$ cat src/rtl/prog_timer.sv
// ---------------------------------------------------------------------------
// prog_timer -- programmable period timer with one-shot / auto-reload modes.
//
// A load strobe captures the period (max) and mode (periodic). While start
// is held the timer ticks once per cycle in RUN (or once per pre_reg+1 cycles
// when the prescaler is built in). At the last tick of each period it emits
// a registered single-cycle done pulse. One-shot mode then parks in EXPIRED
// until start drops. Dropping start during RUN pauses the count.
//
// Optional feature macro: PROG_TIMER_PRESCALE_EN
//   Adds the prescale input. The value is captured on load and stretches
//   every tick to prescale+1 cycles.
//
// Parameters
//   WIDTH      counter / period width in bits (2..32)
//   PRE_WIDTH  prescaler width in bits
// Ports
//   clk       in   sole clock, rising edge
//   reset     in   synchronous active-high reset
//   load      in   strobe: latch max/periodic(/prescale), clear count, go IDLE
//   max       in   period in ticks (sampled on load)
//   periodic  in   1 = auto-reload, 0 = one-shot (sampled on load)
//   start     in   level run-enable
//   prescale  in   tick divider minus one (PROG_TIMER_PRESCALE_EN only)
//   done      out  one-cycle pulse after each terminal tick
//   busy      out  high in RUN or PAUSE
//   expired   out  high in EXPIRED
//   count     out  current tick count
// ---------------------------------------------------------------------------
module prog_timer #(
  parameter int WIDTH     = 32,
  parameter int PRE_WIDTH = 8
) (
  input  logic                 clk,
  input  logic                 reset,
  input  logic                 load,
  input  logic [WIDTH-1:0]     max,
  input  logic                 periodic,
  input  logic                 start,
`ifdef PROG_TIMER_PRESCALE_EN
  input  logic [PRE_WIDTH-1:0] prescale,
`endif
  output logic                 done,
  output logic                 busy,
  output logic                 expired,
  output logic [WIDTH-1:0]     count
);

  typedef enum logic [1:0] {
    IDLE    = 2'd0,
    RUN     = 2'd1,
    PAUSE   = 2'd2,
    EXPIRED = 2'd3
  } state_e;

  state_e               state_q, state_d;
  logic [WIDTH-1:0]     count_q, count_d;
  logic [WIDTH-1:0]     max_q, max_d;
  logic                 mode_q, mode_d;
  logic                 done_q, done_d;
  logic                 busy_q, busy_d;
  logic                 expired_q, expired_d;
  // Without the prescaler, pre_q stays zero, so every RUN cycle is a tick.
  logic [PRE_WIDTH-1:0] pre_q, pre_d;
  logic [PRE_WIDTH-1:0] pre_cnt_q, pre_cnt_d;

  // Next-state, counter, prescaler and output decode.
  always_comb begin
    state_d   = state_q;
    count_d   = count_q;
    max_d     = max_q;
    mode_d    = mode_q;
    pre_d     = pre_q;
    pre_cnt_d = pre_cnt_q;
    done_d    = 1'b0;

    if (load) begin
      // Load overrides any transition, including a terminal tick.
      max_d     = max;
      mode_d    = periodic;
`ifdef PROG_TIMER_PRESCALE_EN
      pre_d     = prescale;
`else
      pre_d     = '0;
`endif
      pre_cnt_d = '0;
      count_d   = '0;
      state_d   = IDLE;
    end else begin
      case (state_q)
        IDLE: begin
          // A zero period never starts, so it can never produce done.
          if (start && (max_q != '0)) begin
            state_d = RUN;
          end else begin
            state_d = IDLE;
          end
        end
        RUN: begin
          if (!start) begin
            // Pause edge is not a tick; count and prescaler are frozen.
            state_d = PAUSE;
          end else if (pre_cnt_q != pre_q) begin
            pre_cnt_d = pre_cnt_q + PRE_WIDTH'(1);
          end else begin
            pre_cnt_d = '0;
            if (count_q == (max_q - WIDTH'(1))) begin
              count_d = '0;
              done_d  = 1'b1;
              if (mode_q) begin
                state_d = RUN;
              end else begin
                state_d = EXPIRED;
              end
            end else begin
              count_d = count_q + WIDTH'(1);
            end
          end
        end
        PAUSE: begin
          if (start) begin
            state_d = RUN;
          end else begin
            state_d = PAUSE;
          end
        end
        EXPIRED: begin
          // One-shot re-arms only after start is released.
          if (!start) begin
            state_d = IDLE;
          end else begin
            state_d = EXPIRED;
          end
        end
        default: begin
          state_d   = IDLE;
          count_d   = '0;
          pre_cnt_d = '0;
        end
      endcase
    end

    busy_d    = (state_d == RUN) || (state_d == PAUSE);
    expired_d = (state_d == EXPIRED);
  end

  // State and output registers with synchronous reset.
  always_ff @(posedge clk) begin
    if (reset) begin
      state_q   <= IDLE;
      count_q   <= '0;
      max_q     <= '0;
      mode_q    <= 1'b0;
      pre_q     <= '0;
      pre_cnt_q <= '0;
      done_q    <= 1'b0;
      busy_q    <= 1'b0;
      expired_q <= 1'b0;
    end else begin
      state_q   <= state_d;
      count_q   <= count_d;
      max_q     <= max_d;
      mode_q    <= mode_d;
      pre_q     <= pre_d;
      pre_cnt_q <= pre_cnt_d;
      done_q    <= done_d;
      busy_q    <= busy_d;
      expired_q <= expired_d;
    end
  end

  assign done    = done_q;
  assign busy    = busy_q;
  assign expired = expired_q;
  assign count   = count_q;

endmodule

$ cat config.mk
export PLATFORM = ihp-sg13g2
export DESIGN_NAME = prog_timer
export DESIGN_NICKNAME = d
export VERILOG_FILES = /design/src/rtl/prog_timer.sv
export SDC_FILE = /design/constraint.sdc
export NUM_CORES = 1
export LEC_CHECK = 0
export ABC_AREA = 1
export BUFFER_PORTS_ARGS = -buffer_cell sg13g2_buf_2
export CAP_MARGIN = 20
export CORE_ASPECT_RATIO = 0.8
export CORE_UTILIZATION = 45
export CTS_CLUSTER_DIAMETER = 30
export DETAILED_ROUTE_END_ITERATION = 10
export PLACE_DENSITY = 0.76
export SLEW_MARGIN = 30
export SYNTH_ARGS = -nofsm -noshare
export SYNTH_HDL_FRONTEND = slang
export SYNTH_SLANG_ARGS = --single-unit
$ cat constraint.sdc
create_clock -name clk -period 3.1 [get_ports clk]
set_input_delay 0.62 -clock clk [delete_from_list [all_inputs] [get_ports clk]]
set_output_delay 0.62 -clock clk [all_outputs]
set_load 0.01 [all_outputs]
==> impl_metrics.py, run 1 <==
metrics = {
    "placed_design": {
        "hpwl_mm": 12.6,
        "port_buffers": 71,
        "placed_cells": 773,
        "routabilityCongestion": 0.513,
    },
    "die": {
        "taps": 0,
        "die_w_um": 185,
        "initial_core_util_pct": 46.4,
        "die_h_um": 155,
        "design.core.area_um2": 17500,
        "dieArea_um2": 28800,
        "rows": 31,
        "pin_count": 72,
    },
    "cts": {
        "htree_levels": 4,
        "cts_tree": "done",
        "cts_buffer_depth": 2,
        "cts.clk_slew.worst_paths_ps": 30,
        "cts_sinks": 78,
        "cts_inserted_buffers": 17,
        "clock_latency_ps": 300,
        "cts_root_buf": "buf_8",
    },
    "logic_synthesis": {
        "synth.avg_cell_area_um2": 14.0,
        "ys_types": 26,
        "synth_top_cell_by_area": "dfrbpq_1",
        "ys_seq_elements": 78,
        "synth_warnings": 1,
        "synth.most_common_cell": "nand2_1",
        "synth_flop_cell": "dfrbpq_1",
        "ys_seq_area_share_pct": 46.9,
        "synth_common_cells": "100 x nand2_1, 82 x inv_1, 78 x dfrbpq_1, 59 x nor2_1, 43 x a21oi_1",
        "synth_cells": 580,
        "synth_top_cell_area_share_pct": 46.9,
        "syn_area_um2": 8150,
        "synthTopCellsByArea": "dfrbpq_1 47%, nand2_1 8.9%, inv_1 5.5%, nor2_1 5.3%, a21oi_1 4.8%",
    },
    "layout": {
        "drive_above_1_share_pct": 23.2,
        "fin_nets": 861,
        "syn2layout_area_growth_pct": 34.3,
        "final_cells": 824,
        "antenna_cells": 0,
    },
    "global_route": {
        "antenna_found_initial": 0,
        "grtUsageTotal_pct": 7.80,
        "grt_pass1_wl_mm": 26.1,
        "grt_pass1_vias": 4341,
        "grt_start_max_net_pins": 17,
        "grt_remaining_overflow": 0,
    },
    "worst_setup_path": {
        "crit_type": "flip-flop to flip-flop",
        "cp_top_family": "simple AND/OR/NAND/NOR gates",
        "cp_max_fo": 3,
        "crit_buf_inv": 6,
        "crit_slowest_cell": "dfrbpq_1",
        "crit_path_end_kind": "flip-flop",
        "crit_arrival_ps": 3240,
        "crit_required_ps": 3280,
        "crit_path_start_kind": "flip-flop",
        "max_stage_delay_ps": 180,
    },
    "outcome": {
        "status": "complete, but fails checks",
        "violations": "fanout limit",
    },
    "drt": {
        "vias_per_cell": 5.19,
        "drtIter0Drc": 285,
        "dr_total_vias": 4280,
        "wl_per_cell_um": 20.0,
        "drt_wl_total_mm": 16.5,
        "drc_errors": 0,
        "dr.pass1.iters": 5,
        "ant_nets": 0,
    },
    "min_path": {
        "hp-class": "flip-flop to flip-flop",
    },
    "sta": {
        "worst_slew_pin_slew_ps": 229,
        "finalSetupViolCount": 0,
        "slew_violations": 0,
        "finalCriticalPeriod_ps": 3060,
        "hold_violations": 0,
        "slew_headroom_pct": 90.9,
        "clock_skew_ps": 5.54,
        "drv_fanout": 1,
        "max_freq_mhz": 326,
        "rsz0062_at_grt": "yes",
        "post-route-period-util_pct": 98.8,
    },
    "pwr": {
        "power.density_nw_per_um2": 245,
        "total_power_mw": 2.68,
        "vdd_drop_max_mv": 3.68,
        "p_leak_nw": 472,
    },
    "job": {
        "cap_violations": 0,
    },
}
## per-stage QoR
step / setup WS (ps) / instance area (um^2) / util (%) / TNS [ps] / hold WS [ps]
after floorplan: -109 / 8720 / - / -154 / 259
after global placement: -43.7 / 9710 / 55.3 / -43.7 / 276
after detailed placement: -96.3 / 9710 / 55.3 / -413 / 289
after CTS: 5.03 / 10600 / 60.4 / 0 / 297
after global routing: -238 / 10900 / 62.4 / -7160 / 311
final: 37.0 / 10900 / 62.4 / 0 / 293
## cell usage in the layout, fill, tap and decap left out, drive strengths merged
cell    netlist  final
xnor2        25     25
nor2b         4      4
buf          14    179
nand3b        2      2
and2          3      3
nor3         50     50
nand2b        2      2
nor2         72     72
nor4          2      2
nand3        39     39
inv          85     87
o21ai        35     35
nand2       112    112
nand4        11     11
tiehi         1     78
dfrbpq       78     78
xor2          2      2
a21oi        43     43
## timing repair
action                     4_1_cts  5_1_grt
hold buffers                     0        0
resized for setup               11       42
gates cloned                     0        0
setup buffers                   12       20
setup endpoints to repair       25       37
pin swaps                       14       18
hold endpoints to repair         0        0
## path summary, 6_finish.rpt
kind	startpoint	end	slack [ps]	depth (start not counted)
worst max-delay path	max_q[0]$_SDFFE_PP0P_	busy$_SDFF_PP0_	40	28
worst min-delay path	pre_cnt_q[2]$_SDFFE_PP0P_	pre_cnt_q[2]$_SDFFE_PP0P_	290	2
worst max register to register	max_q[0]$_SDFFE_PP0P_	busy$_SDFF_PP0_	40	28
worst min register to register	pre_cnt_q[2]$_SDFFE_PP0P_	pre_cnt_q[2]$_SDFFE_PP0P_	290	2
## routing by layer
metal / vias up / wire length, um / GRT usage [%]
Metal1: 2348 / - / -
Metal3: 71 / 6920 / 12.0
Metal2: 1861 / 9230 / 20.0
Metal5: - / 0 / 0
Metal4: 0 / 297 / 0
## flip-flops by register name (all words and copies together), names as in the netlist
signal / cells
max_q: 32
state_q: 2
done: 1
count: 32
expired: 1
mode_q: 1
busy: 1
pre_cnt_q: 8
## report_power, final
group | internal, mW | switching, mW
combinational | 0.0656 | 0.0982
sequential | 1.40 | 0.0140
clock | 0.773 | 0.332
## kinds of logic (layout without fill, tap and decap cells)
logic type / count (synthesis) / count (layout) / synth area share (%)
and+or+nand+nor: 297 / 297 / 31.9
buffers and inverters: 99 / 266 / 7.59
AOI/OAI and AO/OA: 78 / 78 / 8.69
DFF: 78 / 78 / 46.9
xor gates and xnor gates: 27 / 27 / 4.81
other: 1 / 78 / 0.0891
## worst min-delay path, stage by stage (launching register included)
cell	delay [ps]
dfrbpq_1	180
a21oi_1	50
nor3_1	40
## cell type report
cell class,instances,area [um^2]
Multi-Input combinational cell,402,3880
Clock inverter,2,10.9
Tie cell,78,566
Sequential cell,78,3820
Clock buffer,17,749
Timing Repair Buffer,162,1430
Inverter,85,483
Fill cell,950,6610
No activity file was read; power rests on OpenSTA's default activity.
==> inputs of run 2 (changes only) <==
Settings changed: CELL_PAD_IN_SITES_DETAIL_PLACEMENT set to 1, CELL_PAD_IN_SITES_GLOBAL_PLACEMENT set to 1, CORE_UTILIZATION 45 to 40, PLACE_DENSITY 0.76 to 0.84.
Clock period 3.1 ns to 2.75 ns, I/O delays scaled along.
==> run 2 against run 1 <==
  * The flow finishes with violations (fanout limit, setup timing)
  * Clock-buffer cell count stayed put
  * Cell area is 3.2% higher
  * Register-to-register slack worse by 450 ps
  * Combinational power is 25% higher
  * Non-clock buffer count is 43 higher
  * Power is 14% higher
  * Sequential power is 13% higher
  * Die area is 9.9% higher
  * Via count is 4.3% higher
  * Flip-flop and latch count stayed put
==> impl_metrics.py, run 2 (same netlist as run 1, synthesis figures left out) <==
metrics = {
    "outcome": {
        "status": "complete, but fails checks",
        "violations": "fanout limit, setup timing",
    },
    "job": {
        "cap_violations": 0,
    },
    "worst_setup_path": {
        "cp.depth": 30,
        "crit_path_start_kind": "flip-flop",
        "timing.rr.end": "count[4]$_SDFFE_PP0P_",
        "critPathCapture": "count[4]$_SDFFE_PP0P_",
        "crit_type": "flip-flop to flip-flop",
        "max_stage_delay_ps": 180,
        "cp_max_fo": 6,
        "crit_required_ps": 2930,
        "reg2reg_depth": 30,
        "critPathLaunch": "max_q[0]$_SDFFE_PP0P_",
        "critPathMostFrequentCell": "nor3_2",
        "crit_buf_inv": 8,
        "r2r_setup_slack_ps": -410,
        "crit_arrival_ps": 3340,
        "crit_path_end_kind": "flip-flop",
        "crit_slowest_cell": "dfrbpq_1",
        "rr_startpoint": "max_q[0]$_SDFFE_PP0P_",
        "cp_top_family": "simple AND/OR/NAND/NOR gates",
    },
    "placed_design": {
        "placed_cells": 824,
        "routabilityCongestion": 0.519,
        "hpwl_mm": 14.5,
        "port_buffers": 71,
    },
    "layout": {
        "mostFrequentLayoutCell": "buf_1",
        "antenna_cells": 0,
        "final_util_pct": 57.0,
        "fillCellCount": 1453,
        "final_cells": 867,
        "layout_common_cells": "116 x buf_1, 93 x nand2_1, 82 x inv_1",
        "syn2layout_area_growth_pct": 38.6,
        "drive_above_1_share_pct": 21.6,
        "fin_nets": 904,
    },
    "sta": {
        "tns_ps": -13910,
        "max_freq_mhz": 317,
        "post-route-period-util_pct": 115,
        "hold_violations": 0,
        "drv_fanout": 1,
        "finalCriticalPeriod_ps": 3160,
        "clock_skew_ps": 4.69,
        "finalSetupViolCount": 37,
        "whs_ps": 300,
        "slew_headroom_pct": 89.3,
        "final.setup.worst_slack_ps": -409,
        "rsz0062_at_grt": "yes",
        "worst_slew_pin_slew_ps": 269,
        "slew_violations": 0,
    },
    "drt": {
        "vias_per_cell": 5.15,
        "drt_wl_total_mm": 19.4,
        "dr.pass1.iters": 4,
        "drtIter0Drc": 233,
        "ant_nets": 0,
        "drc_errors": 0,
        "dr_total_vias": 4465,
        "wl_per_cell_um": 22.4,
    },
    "pwr": {
        "vdd_drop_max_mv": 5.25,
        "power.density_nw_per_um2": 270,
        "p_leak_nw": 493,
    },
    "global_route": {
        "antenna_found_initial": 0,
        "grtUsageTotal_pct": 8.20,
        "grt_remaining_overflow": 0,
        "grt_start_max_net_pins": 17,
        "grt_pass1_vias": 4760,
        "grt_pass1_wl_mm": 30.4,
    },
    "cts": {
        "clock_latency_ps": 300,
        "cts_buffer_depth": 2,
        "cts.clk_slew.worst_paths_ps": 30,
        "cts_root_buf": "buf_8",
        "cts_tree": "done",
        "cts_sinks": 78,
        "cts.hold.buffers_added": 0,
        "htree_levels": 4,
        "cts_inserted_buffers": 17,
    },
    "die": {
        "die_w_um": 195,
        "dieArea_um2": 31600,
        "initial_core_util_pct": 41.1,
        "rows": 33,
        "design.core.area_um2": 19800,
        "pin_count": 72,
        "taps": 0,
        "die_h_um": 163,
    },
    "min_path": {
        "hp-class": "flip-flop to flip-flop",
    },
}
[run 2: cell types whose count changed in the layout (fill, tap and decap cells not counted), sizes merged]
cell / previous run / this run
buf: 179 / 222
[run 2: metrics by stage]
step	cell area [um^2]	setup WS, ps	power (mW)
floorplan	8720	-389	1.71
global placement	10100	-395	1.77
detailed placement	10100	-508	1.78
CTS	11100	-322	3.05
global route	11300	-678	3.15
finish	11300	-409	3.05
[run 2: worst min-delay path by stage]
stage               cells past startpoint  slack [ps]                        end                       from
floorplan                               1         260  pre_cnt_q[7]$_SDFFE_PP0P_  pre_cnt_q[7]$_SDFFE_PP0P_
global placement                        2         280  pre_cnt_q[2]$_SDFFE_PP0P_  pre_cnt_q[2]$_SDFFE_PP0P_
detailed placement                      2         290  pre_cnt_q[2]$_SDFFE_PP0P_  pre_cnt_q[2]$_SDFFE_PP0P_
CTS                                     2         300  pre_cnt_q[2]$_SDFFE_PP0P_  pre_cnt_q[2]$_SDFFE_PP0P_
global route                            2         320     count[20]$_SDFFE_PP0P_     count[20]$_SDFFE_PP0P_
finish                                  2         300  pre_cnt_q[2]$_SDFFE_PP0P_  pre_cnt_q[2]$_SDFFE_PP0P_
[run 2: cell type report]
class	instances	area, um^2	share of cell area [%]
Multi-Input combinational cell	402	3890	34.4
Sequential cell	78	3820	33.8
Timing Repair Buffer	205	1780	15.7
Clock buffer	17	749	6.63
Tie cell	78	566	5.01
Inverter	85	483	4.27
Clock inverter	2	10.9	0.0964
[run 2: worst min-delay path, cell delays in order, from the launching register on]
cell and delay (ps):
dfrbpq_1 180, a21oi_1 50, nor3_1 30
[run 2: power breakdown]
group	total (mW)	internal (mW)	switching (mW)
logic	0.205	0.0812	0.124
clock network	1.25	0.872	0.381
registers	1.59	1.57	0.0159
[run 2: timing repair]
action | in CTS | in global routing
setup buffers | 16 | 12
endpoints found under the setup margin | 37 | 37
pin swaps | 9 | 7
resized for setup | 29 | 16
endpoints found under the hold margin | 0 | 0
[run 2: layer usage]
layer / routed length, um / GRT usage [%] / vias to the layer above
Metal5: 0 / 0 / -
Metal4: 441 / 0.0143 / 0
Metal3: 7770 / 12.0 / 70
Metal2: 11200 / 22.1 / 1961
Metal1: - / - / 2434
